[src/rtl/sum_bcd_display.sv]
// sum_bcd_display: captures the 5-bit ripple-carry adder result on a rising
// LOAD edge, converts it to two BCD digits with a shift-add-3 (double-dabble)
// sequence, and drives two active-low seven-segment displays.
//
// Build option: define LEADING_ZERO_BLANK_EN to blank the tens display (HEX1)
// whenever the tens digit is zero, including the reset value. With the macro
// undefined, HEX1 always shows the tens digit.
//
// Timing: capture at edge E0, conversion steps at E1..E5, and new BCD/HEX
// values with a one-cycle VALID pulse at E5. BUSY is high for exactly five
// cycles. LOAD edges seen while converting are dropped, not queued.

module sum_bcd_display (
  input  logic       CLOCK_50,
  input  logic       RESET_N,
  input  logic       LOAD,
  input  logic [4:0] SUM,
  output logic       BUSY,
  output logic       VALID,
  output logic [7:0] BCD,
  output logic [6:0] HEX1,
  output logic [6:0] HEX0
);

  typedef enum logic {
    S_IDLE = 1'b0,
    S_CONV = 1'b1
  } state_e;

  // Active-low segment patterns, bit6=g ... bit0=a.
  localparam logic [6:0] SEG_BLANK = 7'b1111111;
  localparam logic [6:0] SEG_ZERO  = 7'b1000000;

  // The last conversion step is taken when the counter holds 4 (steps 1..5
  // run with counter values 0..4).
  localparam logic [2:0] LAST_STEP = 3'd4;

`ifdef LEADING_ZERO_BLANK_EN
  localparam logic [6:0] HEX1_RESET = SEG_BLANK;
`else
  localparam logic [6:0] HEX1_RESET = SEG_ZERO;
`endif

  // Decimal digit to active-low segments. Codes above 9 never occur here and
  // show as blank.
  function automatic logic [6:0] seg7(input logic [3:0] digit);
    logic [6:0] seg;
    case (digit)
      4'd0:    seg = 7'b1000000;
      4'd1:    seg = 7'b1111001;
      4'd2:    seg = 7'b0100100;
      4'd3:    seg = 7'b0110000;
      4'd4:    seg = 7'b0011001;
      4'd5:    seg = 7'b0010010;
      4'd6:    seg = 7'b0000010;
      4'd7:    seg = 7'b1111000;
      4'd8:    seg = 7'b0000000;
      4'd9:    seg = 7'b0010000;
      default: seg = SEG_BLANK;
    endcase
    return seg;
  endfunction

  // Tens display, with optional leading-zero blanking.
  function automatic logic [6:0] tens_seg(input logic [3:0] tens);
`ifdef LEADING_ZERO_BLANK_EN
    return (tens == 4'd0) ? SEG_BLANK : seg7(tens);
`else
    return seg7(tens);
`endif
  endfunction

  // Double-dabble correction: a nibble of 5 or more gets 3 added so that the
  // following shift carries correctly into the next decimal digit.
  function automatic logic [3:0] add3(input logic [3:0] nibble);
    return (nibble >= 4'd5) ? nibble + 4'd3 : nibble;
  endfunction

  state_e      state_q, state_d;
  logic        load_q;
  logic [4:0]  shift_q, shift_d;
  logic [7:0]  scratch_q, scratch_d;
  logic [2:0]  step_q, step_d;
  logic [7:0]  bcd_q, bcd_d;
  logic [6:0]  hex1_q, hex1_d;
  logic [6:0]  hex0_q, hex0_d;
  logic        valid_q, valid_d;

  logic        load_rise;
  logic [12:0] dabble_in;
  logic [12:0] dabble_out;
  logic [7:0]  scratch_next;
  logic [4:0]  shift_next;

  // A rising edge is LOAD high now while it was low on the previous clock.
  assign load_rise = LOAD & ~load_q;

  // One conversion step: correct both scratch nibbles, then shift the joined
  // {scratch, shift} register left by one. The tens nibble never exceeds 3
  // for inputs up to 31, so the bit shifted out of the top is always zero.
  assign dabble_in    = {add3(scratch_q[7:4]), add3(scratch_q[3:0]), shift_q};
  assign dabble_out   = dabble_in << 1;
  assign scratch_next = dabble_out[12:5];
  assign shift_next   = dabble_out[4:0];

  // Registers: FSM state, LOAD history, conversion datapath and outputs.
  // NOTE: every register here uses non-blocking assignments so all of them
  // update from the same pre-edge values; blocking assignments would make
  // the result depend on statement order.
  always_ff @(posedge CLOCK_50 or negedge RESET_N) begin
    if (!RESET_N) begin
      state_q   <= S_IDLE;
      load_q    <= 1'b0;
      shift_q   <= '0;
      scratch_q <= '0;
      step_q    <= '0;
      bcd_q     <= '0;
      hex1_q    <= HEX1_RESET;
      hex0_q    <= SEG_ZERO;
      valid_q   <= 1'b0;
    end else begin
      state_q   <= state_d;
      load_q    <= LOAD;
      shift_q   <= shift_d;
      scratch_q <= scratch_d;
      step_q    <= step_d;
      bcd_q     <= bcd_d;
      hex1_q    <= hex1_d;
      hex0_q    <= hex0_d;
      valid_q   <= valid_d;
    end
  end

  // Next-state and datapath control for the IDLE/CONV sequencer.
  // NOTE: every signal driven here gets a default first; a path that left
  // one unassigned would infer a latch.
  always_comb begin
    state_d   = state_q;
    shift_d   = shift_q;
    scratch_d = scratch_q;
    step_d    = step_q;
    bcd_d     = bcd_q;
    hex1_d    = hex1_q;
    hex0_d    = hex0_q;
    valid_d   = 1'b0;

    unique case (state_q)
      S_IDLE: begin
        if (load_rise) begin
          shift_d   = SUM;
          scratch_d = '0;
          step_d    = '0;
          state_d   = S_CONV;
        end
      end

      S_CONV: begin
        // LOAD edges are deliberately ignored here; load_q keeps tracking
        // LOAD, so such an edge is lost rather than queued.
        scratch_d = scratch_next;
        shift_d   = shift_next;
        step_d    = step_q + 3'd1;
        if (step_q == LAST_STEP) begin
          bcd_d   = scratch_next;
          hex1_d  = tens_seg(scratch_next[7:4]);
          hex0_d  = seg7(scratch_next[3:0]);
          valid_d = 1'b1;
          state_d = S_IDLE;
        end
      end

      default: state_d = S_IDLE;
    endcase
  end

  assign BUSY  = (state_q == S_CONV);
  assign VALID = valid_q;
  assign BCD   = bcd_q;
  assign HEX1  = hex1_q;
  assign HEX0  = hex0_q;

endmodule

[config.mk]
export PLATFORM = ihp-sg13g2
export DESIGN_NAME = sum_bcd_display
export DESIGN_NICKNAME = d
export VERILOG_FILES = /design/src/rtl/sum_bcd_display.sv
export SDC_FILE = /design/constraint.sdc
export NUM_CORES = 1
export LEC_CHECK = 0
export BUFFER_PORTS_ARGS = -buffer_cell sg13g2_buf_2
export CORE_UTILIZATION = 52
export CTS_CLUSTER_SIZE = 4
export DETAILED_ROUTE_END_ITERATION = 8
export PLACE_DENSITY = 0.77
export SLEW_MARGIN = 10
export SYNTH_ARGS = -nofsm -noshare
export SYNTH_HDL_FRONTEND = slang
export SYNTH_SLANG_ARGS = --single-unit
[constraint.sdc]
create_clock -name CLOCK_50 -period 1.1 [get_ports CLOCK_50]
set_input_delay 0.22 -clock CLOCK_50 [delete_from_list [all_inputs] [get_ports CLOCK_50]]
set_output_delay 0.22 -clock CLOCK_50 [all_outputs]
set_load 0.005 [all_outputs]
==> run metrics, run 1 <==
status finished clean; max-fanout violation count 0; num tapcells 0; CTS Buffer Depth 2; pre-CTS setup slack -37.75 ps; Final #Nets 357; reg2reg path depth 6; Max Cap Viol 0; Num CTS Buffers 9; Post-synth top cells dfrbpq_1 (41), o21ai_1 (31), a21oi_1 (28); IO Pins 32; CTS Root Cell buf_4; min-delay src LOAD; Die Wd 123.9 um; Vias/cell 5.952; placed insts 331; Fin Setup TNS 0 ps; Slew headroom 89.63%; Clock Latency Late Sink 230 ps; Core Util, Final 64.82%; final WL 7378 um; Critical Path End Type flop; hold buffer count at cts 0; die height 123.9 um; antenna violations before repair 0; Placed Area 0.004696 mm^2; post-route setup slack 30.27 ps; reg2reg start scratch_q[0]$_DFFE_PN0P_; full die area 0.01535 mm^2; synthesized cell area 0.004110 mm^2; Tightest Pin Transition 259.9 ps; detailed-route via count 2,107; # clock sinks 41; Final HPWL DP 5332 um; Min-Delay Path Depth 1; Synth Instances 268; drc violations 0; vias in the first global route 2,101; Tot GR Track Use 6.770%; PwrDens 1288 mW/mm^2; peak supply drop 0.009639 V; Worst-path clk slew 50 ps; WP data required 1210 ps; syn_nets 276; sequential share of the synthesized area 48.88%; prevailing post-synth register cell dfrbpq_1; DR WL/cell 20.84 um; Starting Density 53.52%; synth top area cells dfrbpq_1 (49%), o21ai_1 (6.8%), a21oi_1 (6.2%); most common cell in the netlist dfrbpq_1; Reg2Reg Setup Slack 30 ps; total gr overflow 0; drt first-iter violations 110; CP Launch Type flop; I/O Buffers 31; row cnt 23; achievable clock frequency 0.9348 GHz; final period utilization 97.25%; largest net degree at the start of global routing 9; crit-path max FO 4; Max Slew Vio Count 0; RePlAce Congestion 0.4782; Setup CP Type reg2reg; TritonCTS clock tree built; Layout Cells excl Fill 354; Netlist cell types 23; Synth Register Bits 41; syn avg cell area 15.33 um^2; Final setup viols 0; Final Hold Fails 0; Detailed Routing Iterations Pass 1 4; minimum clock period 1070 ps; reg2reg end HEX1[1]$_DFFE_PN0P_; top-area cell type share of the netlist area 48.88%; Leak 191.6 nW; antenna fix cells 0; worst min path class in2reg; worst clock skew 4.661 ps; layout cell share with drive strength beyond 1 19.77%; crit path DAT 1180 ps; top cell type by total area after synthesis dfrbpq_1; post-route cell area 0.004977 mm^2; Ys Warns 1; first-pass GRT wire length 11,960 um; # fillers 421; RSZ-0062 raised after global routing yes; P&R area growth vs syn 21.10%; H-tree levels 3; WHS Endpoint load_q$_DFF_PN0_; core footprint 0.007679 mm^2; Post-DRT Antenna Nets 0
## cell type report
| type | instances | area, um^2 | area share [%] |
|---|---|---|---|
| Timing Repair Buffer | 92 | 829.2 | 16.66 |
| Sequential cell | 41 | 2012 | 40.43 |
| Clock inverter | 7 | 38.10 | 0.7656 |
| Multi-Input combinational cell | 183 | 1845 | 37.08 |
| Clock buffer | 9 | 130.6 | 2.625 |
| Inverter | 22 | 121.6 | 2.443 |
## kinds of logic (layout without fill, tap and decap cells)
| family | after synthesis | count (layout) | share of synthesized area (%) |
|---|---|---|---|
| muxes | 11 | 11 | 4.857 |
| AOI/OAI and AO/OA | 85 | 85 | 20.70 |
| xor gates and xnor gates | 8 | 8 | 2.826 |
| DFF | 41 | 41 | 48.88 |
| buffers and inverters | 44 | 130 | 6.977 |
| and+or+nand+nor | 79 | 79 | 15.76 |
## metal layers
| metal | global-route usage, % | vias to the layer above | wire, um |
|---|---|---|---|
| Metal1 | - | 1106 | - |
| Metal4 | 0 | 0 | 190 |
| Metal5 | 0 | - | 0 |
| Metal2 | 17.47 | 964 | 3843 |
| Metal3 | 10.52 | 37 | 3344 |
## worst max-delay path, cell delays in order (launching register included)
cell,delay (ps)
dfrbpq_1,180
o21ai_1,140
buf_2,120
xnor2_1,170
a21oi_1,120
nor3_1,140
a22oi_1,70
## where the power goes
group          switching [mW]  internal [mW]
clock network           0.367          0.320
logic                    1.40           1.26
registers               0.217           2.84
## worst max path at each step
stage | endpoint | slack (ps) | startpoint
2_1_floorplan | HEX1[5]$_DFFE_PN0P_ | 30 | scratch_q[1]$_DFFE_PN0P_
3_3_place_gp | HEX0[3]$_DFFE_PN0P_ | -10 | scratch_q[1]$_DFFE_PN0P_
3_5_place_dp | HEX0[2]$_DFFE_PN0P_ | -40 | scratch_q[0]$_DFFE_PN0P_
4_1_cts | HEX0[3]$_DFFE_PN0P_ | 6 | scratch_q[1]$_DFFE_PN0P_
5_1_grt | HEX1[1]$_DFFE_PN0P_ | -60 | scratch_q[0]$_DFFE_PN0P_
6_report | HEX1[1]$_DFFE_PN0P_ | 30 | scratch_q[0]$_DFFE_PN0P_
## what timing repair did
| item | in CTS | in global routing |
|---|---|---|
| hold endpoints to repair | 0 | 0 |
| setup buffers | 5 | 2 |
| resized for setup | 3 | 17 |
| pin swaps | 2 | 8 |
| endpoints found under the setup margin | 9 | 17 |
## placed cells by master, fill, tap and decap left out, types with 6 or more instances in the layout
cell / netlist / layout
inv_1: 21 / 28
nor2_1: 17 / 14
buf_2: 3 / 45
buf_1: 19 / 41
mux2_1: 11 / 11
a22oi_1: 14 / 14
a21oi_1: 28 / 25
nand2b_1: 6 / 6
buf_4: 0 / 11
o21ai_1: 31 / 31
a221oi_1: 6 / 6
nand2_1: 26 / 26
nor2b_1: 14 / 13
xnor2_1: 7 / 7
dfrbpq_1: 41 / 39
a21o_1: 6 / 6
## sequential cells by signal, summed over array words and instances (netlist names), 3 cells and up
| name | cells |
|---|---|
| BCD | 8 |
| scratch_q | 8 |
| HEX0 | 7 |
| HEX1 | 7 |
| shift_q | 5 |
| step_q | 3 |
## through the flow
step                hold slack, ps  power [mW]
floorplan                    252.2       4.685
global placement             271.5       5.502
detailed placement           273.0       5.557
CTS                          77.12       6.307
global route                 56.36       6.843
finish                       84.08       6.409
Note: power is estimated with default switching activity, not from simulation.
==> run 2: changes to the inputs <==
- CELL_PAD_IN_SITES_DETAIL_PLACEMENT: default -> 0
- CELL_PAD_IN_SITES_GLOBAL_PLACEMENT: default -> 1
- CORE_UTILIZATION: 52 -> 41
- PLACE_DENSITY: 0.77 -> default
- PLACE_DENSITY_LB_ADDON: default -> 0.1
==> run metrics, run 2 (synthesized netlist as in run 1, its figures left out) <==
Max Slew Vio Count 0; crit-path max FO 4; Worst path depth 8; Max Cap Viol 0; Tightest Pin Transition 240.1 ps; Slew headroom 90.42%; worst path cell trace o21ai_1 -> buf_2 -> xnor2_1 -> buf_2 -> buf_1 -> o21ai_1 -> a221oi_1 -> a22oi_1; Post-DRT Antenna Nets 0; IO Pins 32; Die Wd 135.1 um; worst min path class in2reg; Clock Latency Late Sink 230 ps; most frequent cells in the layout buf_2 (48), dfrbpq_1 (37), buf_1 (36), o21ai_1 (31); status finished clean; Crit path max-delay family compound AO/OA/AOI/OAI gates; vias in the first global route 2,116; Detailed Routing Iterations Pass 1 4; largest net degree at the start of global routing 9; Critical Path End Type flop; row cnt 26; layout cell share with drive strength beyond 1 19.71%; worst clock skew 6.355 ps; Tot GR Track Use 6.084%; full die area 0.01826 mm^2; DR WL/cell 22.17 um; Num CTS Buffers 9; Final HPWL DP 5846 um; num tapcells 0; Leak 325.4 nW; # fillers 608; TritonCTS clock tree built; Final #Nets 353; # clock sinks 41; Min-Delay Path Depth 1; core footprint 0.009812 mm^2; slowest CP cell dfrbpq_1; max-fanout violation count 0; CTS Root Cell buf_4; pre-CTS setup slack -7.742 ps; drc violations 0; post-route setup slack 1.479 ps; CP Buf/Inv Count 3; crit path DAT 1210 ps; I/O Buffers 31; Setup CP Type reg2reg; WP data required 1210 ps; antenna fix cells 0; RePlAce Congestion 0.4682; H-tree levels 3; Layout Cells excl Fill 350; die height 135.1 um; RSZ-0062 raised after global routing yes; slowest cell delay on critical path 180 ps; detailed-route via count 1,994; Final Hold Fails 0; Starting Density 41.88%; Vias/cell 5.697; CTS Buffer Depth 2; final WL 7760 um; minimum clock period 1099 ps; PwrDens 1299 mW/mm^2; hold buffer count at cts 0; Worst-path clk slew 50 ps; Final setup viols 0; P&R area growth vs syn 19.12%; reg2reg path depth 8; peak supply drop 0.01031 V; placed insts 328; CP Launch Type flop; antenna violations before repair 0; leading cell type in the layout, fill and taps excluded buf_2; first-pass GRT wire length 12,490 um; total gr overflow 0; achievable clock frequency 0.9103 GHz; drt first-iter violations 170; final period utilization 99.87%
-- run 2: power breakdown --
| group | switching (mW) | total [mW] | internal (mW) |
|---|---|---|---|
| Clock | 0.350 | 0.670 | 0.320 |
| Sequential | 0.218 | 3.07 | 2.85 |
| Combinational | 1.38 | 2.62 | 1.24 |
-- run 2: stage by stage --
step                hold slack (ps)  utilization [%]  power (mW)  setup TNS [ps]  area, um^2
floorplan                     252.2                -       4.685               0        4110
finish                        85.64            49.89       6.357               0        4895
global route                  65.04            49.89       6.800          -127.5        4895
detailed placement            276.2            47.13       5.577          -7.742        4625
global placement              271.9            47.13       5.564               0        4625
CTS                           76.49            49.13       6.293               0        4821
-- run 2: timing repair --
| action | CTS | global route |
|---|---|---|
| setup endpoints to repair | 2 | 16 |
| setup buffers | 3 | 3 |
| gates resized for setup | 2 | 17 |
| pin swaps | 1 | 8 |
| endpoints found under the hold margin | 0 | 0 |
-- run 2: path summary, 6_finish.rpt --
| kind | startpoint | end | slack (ps) |
|---|---|---|---|
| setup / recovery | scratch_q[1]$_DFFE_PN0P_ | HEX1[5]$_DFFE_PN0P_ | 1 |
| max in group asynchronous | RESET_N | BCD[5]$_DFFE_PN0P_ | 650 |
| hold / removal | LOAD | load_q$_DFF_PN0_ | 90 |
| hold reg to reg | BCD[4]$_DFFE_PN0P_ | BCD[4]$_DFFE_PN0P_ | 290 |
| setup reg to reg | scratch_q[1]$_DFFE_PN0P_ | HEX1[5]$_DFFE_PN0P_ | 1 |
| min in group asynchronous | RESET_N | HEX1[5]$_DFFE_PN0P_ | 240 |
-- run 2: layout make-up --
type / instances / area [um^2] / share of cell area, %
flip-flops and latches: 41 / 2016 / 41.18
multi-input cells: 183 / 1825 / 37.29
repair buffers: 88 / 763.9 / 15.60
clock buffers: 9 / 130.6 / 2.669
inverters: 22 / 121.6 / 2.483
clock inverters: 7 / 38.10 / 0.7784
-- run 2: per-layer routing --
metal	track usage (%)	wire, um	up-vias
Metal3	9.976	3601	14
Metal1	-	-	1095
Metal5	0	0	-
Metal2	14.90	4083	885
Metal4	0	74	0
==> run 3: changes to the inputs <==
- CORE_MARGIN: default -> 18
- CORE_UTILIZATION: 41 -> 45
- RECOVER_POWER: default -> 50
- clock period: 1.1 -> 1.15 ns (I/O delays scaled with it)
==> run metrics, run 3 (synthesized netlist as in run 1, its figures left out) <==
vias in the first global route 2,091; TritonCTS clock tree built; Tot GR Track Use 6.180%; Tightest Pin Transition 236.3 ps; H-tree levels 3; RePlAce Congestion 0.4723; Final #Nets 352; Final setup viols 0; die height 131.6 um; slowest CP cell dfrbpq_1; WP data required 1270 ps; Final HPWL DP 5780 um; reg2reg start scratch_q[0]$_DFFE_PN0P_; CTS Root Cell buf_4; reg2reg path depth 8; CP most frequent cell a21oi_1; final WL 7470 um; Max Cap Viol 0; hold buffer count at cts 0; DRT Metal2 WL 3680 um; Critical Path End Type flop; Starting Density 45.76%; Setup CP Type reg2reg; peak supply drop 0.008564 V; row cnt 25; drc violations 0; Min-Delay Path Depth 1; Num CTS Buffers 9; antenna violations before repair 0; minimum clock period 1063 ps; CP Launch Type flop; min-delay src LOAD; Core Util, Final 53.88%; slowest cell delay on critical path 200 ps; achievable clock frequency 0.9412 GHz; worst min path class in2reg; Pwr Total 5.992 mW; leading cell type in the layout, fill and taps excluded buf_1; num tapcells 0; antenna fix cells 0; worst path cell trace buf_4 -> buf_4 -> buf_2 -> nand2b_1 -> a21oi_1 -> a21oi_1 -> a21oi_1 -> mux2_1; Leak 275.2 nW; Max Slew Vio Count 0; Die Wd 131.6 um; # clock sinks 41; WL Metal3 3725 um; drt first-iter violations 105; max-fanout violation count 0; PwrDens 1238 mW/mm^2; Metal4 routed WL 65 um; # fillers 552; detailed-route via count 2,040; CTS Buffer Depth 2; Layout Cells excl Fill 349; Post-DRT Antenna Nets 0; most frequent cells in the layout buf_1 (49), dfrbpq_1 (41), buf_2 (34), o21ai_1 (31); I/O Buffers 31; layout cell share with drive strength beyond 1 14.04%; DR WL/cell 21.40 um; crit-path max FO 8; core footprint 0.008981 mm^2; Worst-path clk slew 40 ps; status finished clean; WHS Endpoint load_q$_DFF_PN0_; reg2reg end HEX0[0]$_DFFE_PN0P_; Detailed Routing Iterations Pass 1 4; placed insts 332; Final Hold Fails 0; final period utilization 92.39%; largest net degree at the start of global routing 9; worst clock skew 6.478 ps; IO Pins 32; total gr overflow 0; Vias/cell 5.845; Clock Latency Late Sink 230 ps; crit path DAT 1180 ps; Fin Setup TNS 0 ps; first-pass GRT wire length 12,250 um; Reg2Reg Setup Slack 90 ps; P&R area growth vs syn 17.75%; full die area 0.01731 mm^2; Slew headroom 90.57%; worst hold margin 93.01 ps
-- run 3: worst max path at each step --
stage	from	end	slack (ps)	cells after the start
4_1_cts	scratch_q[0]$_DFFE_PN0P_	HEX0[2]$_DFFE_PN0P_	20	7
2_1_floorplan	scratch_q[1]$_DFFE_PN0P_	HEX1[5]$_DFFE_PN0P_	80	6
5_1_grt	scratch_q[0]$_DFFE_PN0P_	HEX1[5]$_DFFE_PN0P_	-10	6
3_3_place_gp	scratch_q[0]$_DFFE_PN0P_	HEX0[0]$_DFFE_PN0P_	20	7
6_report	scratch_q[0]$_DFFE_PN0P_	HEX0[0]$_DFFE_PN0P_	90	8
3_5_place_dp	scratch_q[0]$_DFFE_PN0P_	HEX0[2]$_DFFE_PN0P_	-9	7
-- run 3: worst max-delay path, delay by kind of cell (launching register included) --
family	cells	cell delay, ps
muxes	1	120
buffers and inverters	3	330
DFF	1	200
and+or+nand+nor	1	80
AOI/OAI and AO/OA	3	210
-- run 3: what timing repair did --
| action | 4_1_cts | 5_1_grt |
|---|---|---|
| pin swaps | 0 | 2 |
| cloned | 0 | 0 |
| endpoints found under the setup margin | 3 | 12 |
| setup buffers | 0 | 1 |
| resized for setup | 1 | 10 |
-- run 3: per-layer routing --
| metal | vias to the layer above | GRT usage [%] | share of wire (%) |
|---|---|---|---|
| Metal2 | 923 | 14.45 | 49 |
| Metal1 | 1099 | - | - |
| Metal5 | - | 0 | 0 |
| Metal4 | 0 | 0 | 0.87 |
| Metal3 | 18 | 10.71 | 50 |
-- run 3: final cells by class --
class | count | area, um^2 | area share (%)
sequential | 41 | 2009 | 41.51
inverter | 22 | 121.6 | 2.512
multi-input combinational | 183 | 1818 | 37.57
clock inverter | 7 | 38.10 | 0.7874
timing repair buffer | 87 | 722.1 | 14.92
clock buffer | 9 | 130.6 | 2.700
-- run 3: per-stage QoR --
stage	instance area [um^2]	setup WS, ps
4_1_cts	4837	22.12
2_1_floorplan	4110	82.77
3_3_place_gp	4667	24.57
6_report	4839	87.50
3_5_place_dp	4667	-8.512
5_1_grt	4839	-10.81
-- run 3: power breakdown --
group / switching (mW) / total, mW / internal, mW
clock network: 0.344 / 0.650 / 0.306
registers: 0.217 / 2.93 / 2.71
logic: 1.28 / 2.41 / 1.13
total: 1.84 / 5.99 / 4.15
